[src/rtl/if_stage_pkg.sv]
// Shared pipeline definitions for the fetch/decode boundary: widths, NOP encoding,
// the IF/ID payload struct and PC alignment helper.
package if_stage_pkg;

    localparam int unsigned INST_W  = 32;
    localparam int unsigned PC_W    = 32;
    localparam int unsigned PC_STEP = 4;

    localparam logic [INST_W-1:0] NOP_INST = 32'h0000_0000;

    typedef struct packed {
        logic [INST_W-1:0] inst;
        logic [PC_W-1:0]   pc_plus4;
        logic              valid;
    } if_id_t;

    localparam if_id_t IF_ID_BUBBLE = '{inst: NOP_INST, pc_plus4: '0, valid: 1'b0};

    // Every PC load is word-aligned, whatever the source.
    function automatic logic [PC_W-1:0] align_pc(input logic [PC_W-1:0] addr);
        return {addr[PC_W-1:2], 2'b00};
    endfunction

endpackage

[src/rtl/pc_reg.sv]
// Word-aligned program counter with async active-high reset and load enable.
module pc_reg
    import if_stage_pkg::*;
#(
    parameter logic [PC_W-1:0] RESET_PC = 32'd0
) (
    input  logic            clk,
    input  logic            rst,
    input  logic            load_en,
    input  logic [PC_W-1:0] next_pc,
    output logic [PC_W-1:0] pc
);

    logic [PC_W-1:0] pc_d;
    logic [PC_W-1:0] pc_q;

    always_comb begin
        pc_d = pc_q;
        if (load_en) begin
            pc_d = align_pc(next_pc);
        end
    end

    always_ff @(posedge clk or posedge rst) begin
        if (rst) begin
            pc_q <= align_pc(RESET_PC);
        end else begin
            pc_q <= pc_d;
        end
    end

    assign pc = pc_q;

endmodule

[src/rtl/if_stage.sv]
// Instruction-fetch stage: PC, fetch address, IF/ID register, freeze and redirect.
// Optional fetched-instruction counter enabled by defining IF_FETCH_CNT_EN.
module if_stage
    import if_stage_pkg::*;
#(
    parameter logic [PC_W-1:0] RESET_PC = 32'd0
) (
    input  logic              clk,
    input  logic              rst,
    input  logic              freeze,
    input  logic              br_taken,
    input  logic [PC_W-1:0]   br_addr,
    output logic [PC_W-1:0]   imem_addr,
    input  logic [INST_W-1:0] imem_data,
    output logic [INST_W-1:0] if_id_inst,
    output logic [PC_W-1:0]   if_id_pc_plus4,
`ifdef IF_FETCH_CNT_EN
    output logic [31:0]       fetch_cnt,
`endif
    output logic              if_id_valid
);

    logic [PC_W-1:0] pc;
    logic [PC_W-1:0] pc_plus4_c;
    logic [PC_W-1:0] next_pc_c;
    logic            pc_load_c;
    logic            fetch_c;
    if_id_t          if_id_d;
    if_id_t          if_id_q;

    // Redirect overrides freeze; otherwise the PC advances only when not frozen.
    assign pc_plus4_c = pc + PC_W'(PC_STEP);
    assign next_pc_c  = br_taken ? br_addr : pc_plus4_c;
    assign pc_load_c  = br_taken | ~freeze;
    assign fetch_c    = ~br_taken & ~freeze;

    pc_reg #(
        .RESET_PC (RESET_PC)
    ) u_pc_reg (
        .clk     (clk),
        .rst     (rst),
        .load_en (pc_load_c),
        .next_pc (next_pc_c),
        .pc      (pc)
    );

    assign imem_addr = pc;

    always_comb begin
        if_id_d = if_id_q;
        if (br_taken) begin
            if_id_d = IF_ID_BUBBLE;
        end else if (!freeze) begin
            if_id_d.inst     = imem_data;
            if_id_d.pc_plus4 = pc_plus4_c;
            if_id_d.valid    = 1'b1;
        end
    end

    always_ff @(posedge clk or posedge rst) begin
        if (rst) begin
            if_id_q <= IF_ID_BUBBLE;
        end else begin
            if_id_q <= if_id_d;
        end
    end

    assign if_id_inst     = if_id_q.inst;
    assign if_id_pc_plus4 = if_id_q.pc_plus4;
    assign if_id_valid    = if_id_q.valid;

`ifdef IF_FETCH_CNT_EN
    logic [31:0] fetch_cnt_d;
    logic [31:0] fetch_cnt_q;

    // Counts only edges that load a real instruction into IF/ID.
    always_comb begin
        fetch_cnt_d = fetch_cnt_q;
        if (fetch_c) begin
            fetch_cnt_d = fetch_cnt_q + 32'd1;
        end
    end

    always_ff @(posedge clk or posedge rst) begin
        if (rst) begin
            fetch_cnt_q <= 32'd0;
        end else begin
            fetch_cnt_q <= fetch_cnt_d;
        end
    end

    assign fetch_cnt = fetch_cnt_q;
`else
    logic unused_fetch;
    assign unused_fetch = fetch_c;
`endif

endmodule
[config.mk]
export PLATFORM = ihp-sg13g2
export DESIGN_NAME = if_stage
export DESIGN_NICKNAME = d
export VERILOG_FILES = /design/src/rtl/if_stage_pkg.sv /design/src/rtl/pc_reg.sv /design/src/rtl/if_stage.sv
export SDC_FILE = /design/constraint.sdc
export NUM_CORES = 1
export LEC_CHECK = 0
export CAP_MARGIN = 0
export CORE_ASPECT_RATIO = 1.25
export CORE_MARGIN = 24
export CORE_UTILIZATION = 67
export CTS_CLUSTER_SIZE = 4
export DETAILED_ROUTE_END_ITERATION = 16
export DONT_BUFFER_PORTS = 1
export HOLD_SLACK_MARGIN = 0.05
export PLACE_DENSITY = 0.87
export SYNTH_ARGS = -nofsm -noshare
export SYNTH_HDL_FRONTEND = slang
export SYNTH_HIERARCHICAL = 1
export SYNTH_SLANG_ARGS = --single-unit
[constraint.sdc]
create_clock -name clk -period 2.5 [get_ports clk]
set_input_delay 0.125 -clock clk [delete_from_list [all_inputs] [get_ports clk]]
set_output_delay 0.125 -clock clk [all_outputs]
set_load 0.05 [all_outputs]
==> impl_metrics.env, run 1 <==
export IMPL_status="complete, but fails checks"
export IMPL_violations="fanout limit"
export IMPL_slew_headroom=0.847
export IMPL_grt_max_degree=50
export IMPL_critPathLaunchType="register"
export IMPL_seq_power_share=0.669
export IMPL_grt_first_pass_wirelength_um=32400
export IMPL_numPortBuffers=0
export IMPL_power_total_mw=3.94
export IMPL_peakVddDrop_mv=3.31
export IMPL_wirelength_um=24200
export IMPL_cts_root_buf="buf_4"
export IMPL_worst_path_max_delay_cell="dfrbpq_1"
export IMPL_slew_viol_final=0
export IMPL_place_inst=476
export IMPL_worst_pin_slew_ps=383
export IMPL_maxCapViolCount=0
export IMPL_first_pass_iters=4
export IMPL_rsz0062_at_grt="no"
export IMPL_crit_buf_inv=0
export IMPL_final_util=0.843
export IMPL_grt_antenna_before_repair=0
export IMPL_fin_ws_ps=606
export IMPL_fin_tns_setup_ps=0
export IMPL_vias_per_cell=7.31
export IMPL_dp_slack_ps=636
export IMPL_cts_buffer_depth=2
export IMPL_finalNonFillerCells=588
export IMPL_switchingPower_mw=1.00
export IMPL_die_h_um=173
export IMPL_cts_sinks=95
export IMPL_cp_end_kind="register"
export IMPL_critPathKind="register to register"
export IMPL_avgSynthCellArea_um2=17.9
export IMPL_fillCellCount=386
export IMPL_clk_pin_slew_worst_paths_ps=40
export IMPL_fanout_violations=1
export IMPL_cts_resized=0
export IMPL_multi_input_area_um2=3380
export IMPL_grt_pass1_vias=3868
export IMPL_start_util=0.697
export IMPL_path_cells="and4_1 -> nand3_1 -> nor4_1 -> xnor2_1 -> a21oi_1 -> mux2_1"
export IMPL_skew_ps=7.76
export IMPL_critPathMaxFanout=7
export IMPL_seqCellArea_um2=4650
export IMPL_critPathRequiredTime_ps=2720
export IMPL_p_int_mw=2.94
export IMPL_gr_total_overflow=0
export IMPL_crit_arrival_ps=2110
export IMPL_yosysWarnings=4
export IMPL_h_tree_depth=4
export IMPL_routedWlPerCell_um=41.2
export IMPL_switching_share=0.254
export IMPL_tap_cells=0
export IMPL_fin_area_um2=10200
export IMPL_p_leak_nw=209
export IMPL_rows=32
export IMPL_setup_viol=0
export IMPL_diodes=0
export IMPL_period_needed_ps=1890
export IMPL_r2r_slack_ps=610
export IMPL_dpl_hpwl_um=14300
export IMPL_power_density_nw_per_um2=387
export IMPL_placed_cell_area_um2=8380
export IMPL_max_freq_ghz=0.528
export IMPL_synth_cell_area_um2=8410
export IMPL_io_pins=165
export IMPL_coreArea_um2=12100
export IMPL_p_comb_frac=0.111
export IMPL_dieArea_um2=25700
export IMPL_drc=0
export IMPL_grt_use_total=0.116
export IMPL_crit_family="simple AND/OR/NAND/NOR gates"
export IMPL_final_nets=657
export IMPL_min_path_type="input port to register"
export IMPL_die_w_um=148
export IMPL_place_congestion=0.602
export IMPL_cts_tree="built"
export IMPL_hold_violations=0
export IMPL_vias=4300
export IMPL_areaGrowthSynthToFinish_pct=21.1
export IMPL_p_clk_frac=0.220
export IMPL_clk_latency_ps=340
export IMPL_holdWs_ps=101
export IMPL_min_period_over_period=0.758
export IMPL_cts_buffers=17
export IMPL_syn_inst=471
export IMPL_first_iter_violations=413
export IMPL_drive_gt1_frac=0.0340
export IMPL_drtAntennaViolNets=0
export IMPL_critical_path_max_stage_delay_ps=390
[placed cells by master, fill, tap and decap left out]
master and count:
a21oi_1 82, and2_1 4, and3_1 2, and4_1 4, buf_1 54, buf_4 1, buf_8 16, dfrbpq_1 95
dlygate4sd3_1 80, inv_1 8, mux2_1 41, nand2_1 98, nand3_1 8, nand4_1 8, nor2_1 27, nor3_1 6
nor4_1 1, nor4_2 1, o21ai_1 19, or2_2 1, or4_2 1, tielo 2, xnor2_1 17, xor2_1 12
[timing repair]
action	CTS	global route
hold buffers	80	0
setup buffers	0	0
endpoints found under the hold margin	78	0
[worst reg2reg max path, stage delays in order, from the launching register on]
cell and delay, ps:
dfrbpq_1 390, and4_1 340, nand3_1 360, nor4_1 290
xnor2_1 160, a21oi_1 110, mux2_1 120
[routing by layer]
metal / wire [µm] / up-vias / GRT usage
Metal5: 139 / - / 0.00196
Metal2: 12600 / 2109 / 0.317
Metal3: 9430 / 275 / 0.159
Metal1: - / 1904 / -
Metal4: 2060 / 12 / 0.00402
[layout make-up]
type,count,share of cell area
flip-flops and latches,95,0.457
multi-input cells,332,0.332
repair buffers,134,0.167
clock buffers,17,0.0385
inverters,7,0.00374
tie cells,2,0.00143
clock inverters,1,0.000534
[final timing paths]
| check | startpoint | to | cells after the start |
|---|---|---|---|
| setup / recovery | u_pc_reg/pc[7] | u_pc_reg/pc[22] | 6 |
| hold reg to reg | u_pc_reg/pc[10] | u_pc_reg/pc[10] | 1 |
| hold / removal | br_taken | u_pc_reg/pc[30] | 3 |
| max in group asynchronous | rst | u_pc_reg/pc[29] | 5 |
| min in group asynchronous | rst | if_id_pc_plus4[31] | 1 |
| setup reg to reg | u_pc_reg/pc[7] | u_pc_reg/pc[22] | 6 |
[power groups by stage]
stage	logic, mW	registers [mW]	clock network, mW
2_1_floorplan	0.264	2.60	0
3_3_place_gp	0.296	2.65	0
3_5_place_dp	0.310	2.65	0
4_1_cts	0.404	2.64	0.852
5_1_grt	0.472	2.65	0.927
6_report	0.436	2.64	0.868
No activity file was read; power rests on OpenSTA's default activity.
==> run 2, diff against run 1 <==
CORE_UTILIZATION = 62   (was 67)
PLACE_DENSITY = 0.82   (was 0.87)
clock period = 1.8 ns   (was 2.5 ns; I/O delays follow)
==> run 2 against run 1 <==
  * The run still ends with fanout limit unresolved
  * Worst setup slack worse by 410 ps
  * Flip-flop and latch count unchanged
  * Die area up 5.6%
  * Critical path depth up 1
  * Power up 38%
  * Clock skew down 1.1 ps
  * Clock-buffer cell count unchanged
  * Non-clock buffer count up 23
  * Sequential power up 29%
==> impl_metrics.env, run 2 (synthesis results as in run 1) <==
export IMPL_grt_antenna_before_repair=0
export IMPL_min_from="freeze"
export IMPL_r2r_cells=7
export IMPL_final_nets=680
export IMPL_cts_root_buf="buf_4"
export IMPL_drtAntennaViolNets=0
export IMPL_critPathLaunchType="register"
export IMPL_final_cell_mix="98 x nand2_1, 95 x dfrbpq_1, 83 x buf_1, 82 x a21oi_1, 72 x dlygate4sd3_1"
export IMPL_place_congestion=0.587
export IMPL_holdPathEnd="u_pc_reg/pc[10]"
export IMPL_r2r_end="u_pc_reg/pc[16]"
export IMPL_slew_viol_final=0
export IMPL_power_density_nw_per_um2=530
export IMPL_place_inst=505
export IMPL_p_leak_nw=253
export IMPL_min_path_type="input port to register"
export IMPL_skew_ps=6.65
export IMPL_cts_buffers=17
export IMPL_cp_end_kind="register"
export IMPL_final_common_cell="nand2_1"
export IMPL_io_pins=165
export IMPL_critPathMaxFanout=6
export IMPL_grt_use_total=0.106
export IMPL_status="complete, but fails checks"
export IMPL_grt_max_degree=50
export IMPL_grt_first_pass_wirelength_um=31600
export IMPL_coreArea_um2=13000
export IMPL_start_util=0.647
export IMPL_vias=4192
export IMPL_fin_tns_setup_ps=0
export IMPL_cts_buffer_depth=2
export IMPL_rsz0062_at_grt="no"
export IMPL_min_period_over_period=0.890
export IMPL_diodes=0
export IMPL_hold_violations=0
export IMPL_gr_total_overflow=0
export IMPL_fanout_violations=1
export IMPL_critPathKind="register to register"
export IMPL_grt_pass1_vias=3978
export IMPL_postCtsSetupRepairBufs=0
export IMPL_maxCapViolCount=0
export IMPL_slew_headroom=0.860
export IMPL_vias_per_cell=6.86
export IMPL_fillCellCount=475
export IMPL_min_delay_path_depth=2
export IMPL_r2r_start="u_pc_reg/pc[5]"
export IMPL_finalNonFillerCells=611
export IMPL_wirelength_um=22500
export IMPL_rows=33
export IMPL_clk_pin_slew_worst_paths_ps=40
export IMPL_critPathRequiredTime_ps=2010
export IMPL_die_h_um=178
export IMPL_numPortBuffers=0
export IMPL_die_w_um=152
export IMPL_dieArea_um2=27100
export IMPL_routedWlPerCell_um=36.8
export IMPL_drive_gt1_frac=0.0360
export IMPL_tap_cells=0
export IMPL_power_total_mw=5.45
export IMPL_cts_sinks=95
export IMPL_first_pass_iters=4
export IMPL_dpl_hpwl_um=15000
export IMPL_route_metal3_wl_um=9210
export IMPL_clk_latency_ps=330
export IMPL_final_util=0.791
export IMPL_period_needed_ps=1600
export IMPL_metal2_length_um=12100
export IMPL_max_freq_ghz=0.624
export IMPL_first_iter_violations=278
export IMPL_setup_viol=0
export IMPL_peakVddDrop_mv=6.28
export IMPL_cts_tree="built"
export IMPL_crit_arrival_ps=1810
export IMPL_routed_wl_metal4_um=1120
export IMPL_violations="fanout limit"
export IMPL_h_tree_depth=4
export IMPL_drc=0
export IMPL_areaGrowthSynthToFinish_pct=22.2
export IMPL_worst_pin_slew_ps=351
export IMPL_r2r_slack_ps=200
==> run 2: cell count changes in the layout (fill, tap and decap cells not counted) <==
cell / previous run / this run
dlygate4sd3_1: 80 / 72
buf_2: 0 / 2
buf_1: 54 / 83
==> run 2: final cells by class <==
cell class	count	area [µm²]	area share
Sequential cell	95	4650	0.453
Multi-Input combinational cell	332	3380	0.329
Timing Repair Buffer	157	1800	0.175
Clock buffer	17	392	0.0381
Inverter	7	38.1	0.00371
Tie cell	2	14.5	0.00141
Clock inverter	1	5.44	0.000529
==> run 2: power breakdown <==
| group | internal (mW) | switching, mW | total [mW] |
|---|---|---|---|
| clock | 0.671 | 0.499 | 1.17 |
| sequential | 3.11 | 0.299 | 3.40 |
| combinational | 0.325 | 0.553 | 0.878 |
==> run 2: worst max path at each step <==
stage | from | end | slack (ps) | cells after the start
final | u_pc_reg/pc[5] | u_pc_reg/pc[16] | 200 | 7
after global routing | u_pc_reg/pc[5] | u_pc_reg/pc[16] | 120 | 7
after CTS | u_pc_reg/pc[5] | u_pc_reg/pc[22] | 250 | 6
after detailed placement | u_pc_reg/pc[5] | u_pc_reg/pc[22] | 270 | 6
after global placement | u_pc_reg/pc[5] | u_pc_reg/pc[22] | 330 | 6
after floorplan | u_pc_reg/pc[2] | u_pc_reg/pc[22] | 310 | 8
==> run 2: critical path: stages (launching register included) <==
cell and delay [ps]:
dfrbpq_1 180, and4_1 260, nand3_1 350, buf_1 160, nor2_1 100, xnor2_1 160, a21oi_1 130, mux2_1 130
==> run 2: timing repair <==
action,in CTS,in global routing
endpoints found under the hold margin,83,0
hold buffers,72,0
gates resized for setup,0,0
==> run 2: metrics by stage <==
step                setup WS (ps)  hold WS [ps]  cell area (µm²)
finish                        198          67.5            10300
global route                  125          67.3            10300
CTS                           251          66.0            10200
detailed placement            270           169             8590
global placement              333           164             8590
floorplan                     312           200             8420
==> run 2: routing by layer <==
layer	track usage	share of wire
Metal5	0	0.0016
Metal4	0.00256	0.050
Metal3	0.154	0.41
Metal2	0.286	0.54
==> run 3, diff against run 2 <==
CORE_ASPECT_RATIO = default   (was 1.25)
clock period = 1.6 ns   (was 1.8 ns; I/O delays follow)
==> run 3 against run 2 <==
  * The run still ends with fanout limit unresolved
  * Die area fell by 0.26%
  * Critical path type unchanged
  * Clock power is 15% higher
  * Combinational power rose by 18%
  * Critical endpoint is now u_pc_reg/pc[27]
  * Highest routed layer is now Metal4
  * Register-to-register slack got worse by 100 ps
  * Critical path depth is 1 lower
  * Non-clock buffer count grew 33
  * Fmax up 6.5%
  * Clock skew is 0.84 ps lower
==> impl_metrics.env, run 3 (synthesis results as in run 1) <==
export IMPL_status="complete, but fails checks"
export IMPL_violations="fanout limit"
export IMPL_clk_latency_ps=330
export IMPL_cp_end_kind="register"
export IMPL_slew_headroom=0.861
export IMPL_crit_buf_inv=0
export IMPL_grt_first_pass_wirelength_um=32700
export IMPL_drive_gt1_frac=0.0373
export IMPL_maxCapViolCount=0
export IMPL_cts_resized=0
export IMPL_grtUsagemetal3=0.157
export IMPL_setup_viol=0
export IMPL_routed_wl_metal4_um=737
export IMPL_cts_buffers=17
export IMPL_critical_path_max_stage_delay_ps=330
export IMPL_fin_tns_setup_ps=0
export IMPL_die_h_um=164
export IMPL_min_period_over_period=0.940
export IMPL_critPathMaxFanout=5
export IMPL_grt_pass1_vias=4246
export IMPL_drc=0
export IMPL_top_usage_layer="Metal2"
export IMPL_fanout_violations=1
export IMPL_final_cell_mix="104 x dlygate4sd3_1, 98 x nand2_1, 95 x dfrbpq_1, 82 x a21oi_1, 82 x buf_1"
export IMPL_power_density_nw_per_um2=573
export IMPL_dieArea_um2=27100
export IMPL_crit_arrival_ps=1710
export IMPL_peakVddDrop_mv=11.6
export IMPL_skew_ps=5.81
export IMPL_critPathLaunchType="register"
export IMPL_route_metal3_wl_um=9340
export IMPL_hold_violations=0
export IMPL_max_freq_ghz=0.665
export IMPL_grtUsagemetal2=0.295
export IMPL_io_pins=165
export IMPL_cp_common_cell="nand4_1"
export IMPL_h_tree_depth=4
export IMPL_grt_max_degree=50
export IMPL_diodes=0
export IMPL_gr_total_overflow=0
export IMPL_vias=4242
export IMPL_cts_tree="built"
export IMPL_slew_viol_final=0
export IMPL_place_inst=512
export IMPL_postCtsSetupRepairBufs=0
export IMPL_critPathKind="register to register"
export IMPL_wirelength_um=22200
export IMPL_worst_pin_slew_ps=350
export IMPL_die_w_um=164
export IMPL_path_cells="nand4_1 -> nor4_2 -> nand4_1 -> xor2_1 -> a21oi_1 -> mux2_1"
export IMPL_cts_sinks=95
export IMPL_numPortBuffers=0
export IMPL_p_leak_nw=240
export IMPL_final_util=0.821
export IMPL_rsz0062_at_grt="no"
export IMPL_holdWs_ps=109
export IMPL_dpl_hpwl_um=15000
export IMPL_grt_use_total=0.109
export IMPL_routedWlPerCell_um=34.4
export IMPL_crit_family="simple AND/OR/NAND/NOR gates"
export IMPL_cts_buffer_depth=2
export IMPL_start_util=0.639
export IMPL_first_iter_violations=374
export IMPL_rows=30
export IMPL_place_congestion=0.574
export IMPL_clk_pin_slew_worst_paths_ps=30
export IMPL_final_nets=713
export IMPL_metal2_length_um=12100
export IMPL_tap_cells=0
export IMPL_critPathRequiredTime_ps=1810
export IMPL_grt_antenna_before_repair=0
export IMPL_min_path_type="input port to register"
export IMPL_first_pass_iters=4
export IMPL_dp_slack_ps=122
export IMPL_cts_root_buf="buf_4"
export IMPL_finalNonFillerCells=644
export IMPL_drtAntennaViolNets=0
export IMPL_vias_per_cell=6.59
export IMPL_areaGrowthSynthToFinish_pct=28.6
export IMPL_worst_path_max_delay_cell="nor4_2"
export IMPL_final_common_cell="dlygate4sd3_1"
export IMPL_period_needed_ps=1500
export IMPL_metal4_usage=0.00203
export IMPL_fin_ws_ps=95.7
export IMPL_coreArea_um2=13200
run 3: final timing paths:
check	from	to	slack (ps)	cells after the start
setup / recovery	u_pc_reg/pc[11]	u_pc_reg/pc[27]	100	6
hold / removal	freeze	u_pc_reg/pc[5]	110	2
setup reg to reg	u_pc_reg/pc[11]	u_pc_reg/pc[27]	100	6
hold reg to reg	u_pc_reg/pc[29]	u_pc_reg/pc[29]	390	1
max in group asynchronous	rst	if_id_pc_plus4[0]	610	4
min in group asynchronous	rst	if_id_pc_plus4[12]	460	2
run 3: timing repair:
| action | CTS | global route |
|---|---|---|
| endpoints found under the hold margin | 87 | 0 |
| hold buffers | 104 | 0 |
| setup endpoints to repair | 0 | 0 |
run 3: where the power goes:
group	switching [mW]	internal, mW
registers	0.326	3.49
logic	0.626	0.413
clock network	0.585	0.755
run 3: area by class of cell:
type | instances | area [µm²]
clock inverter | 1 | 5.44
sequential | 95 | 4650
timing repair buffer | 190 | 2340
clock buffer | 17 | 392
inverter | 7 | 38.1
multi-input combinational | 332 | 3380
fill | 467 | 2350
tie | 2 | 14.5
run 3: stage by stage:
step           total power, mW  area, µm²
5_1_grt                   6.39      10800
2_1_floorplan             4.47       8420
3_5_place_dp              4.69       8650
6_report                  6.20      10800
4_1_cts                   6.18      10700
3_3_place_gp              4.66       8650
run 3: per-layer routing:
| layer | vias up | share of wire |
|---|---|---|
| Metal1 | 2018 | - |
| Metal3 | 124 | 0.42 |
| Metal2 | 2100 | 0.55 |
| Metal5 | - | 0 |
| Metal4 | 0 | 0.033 |
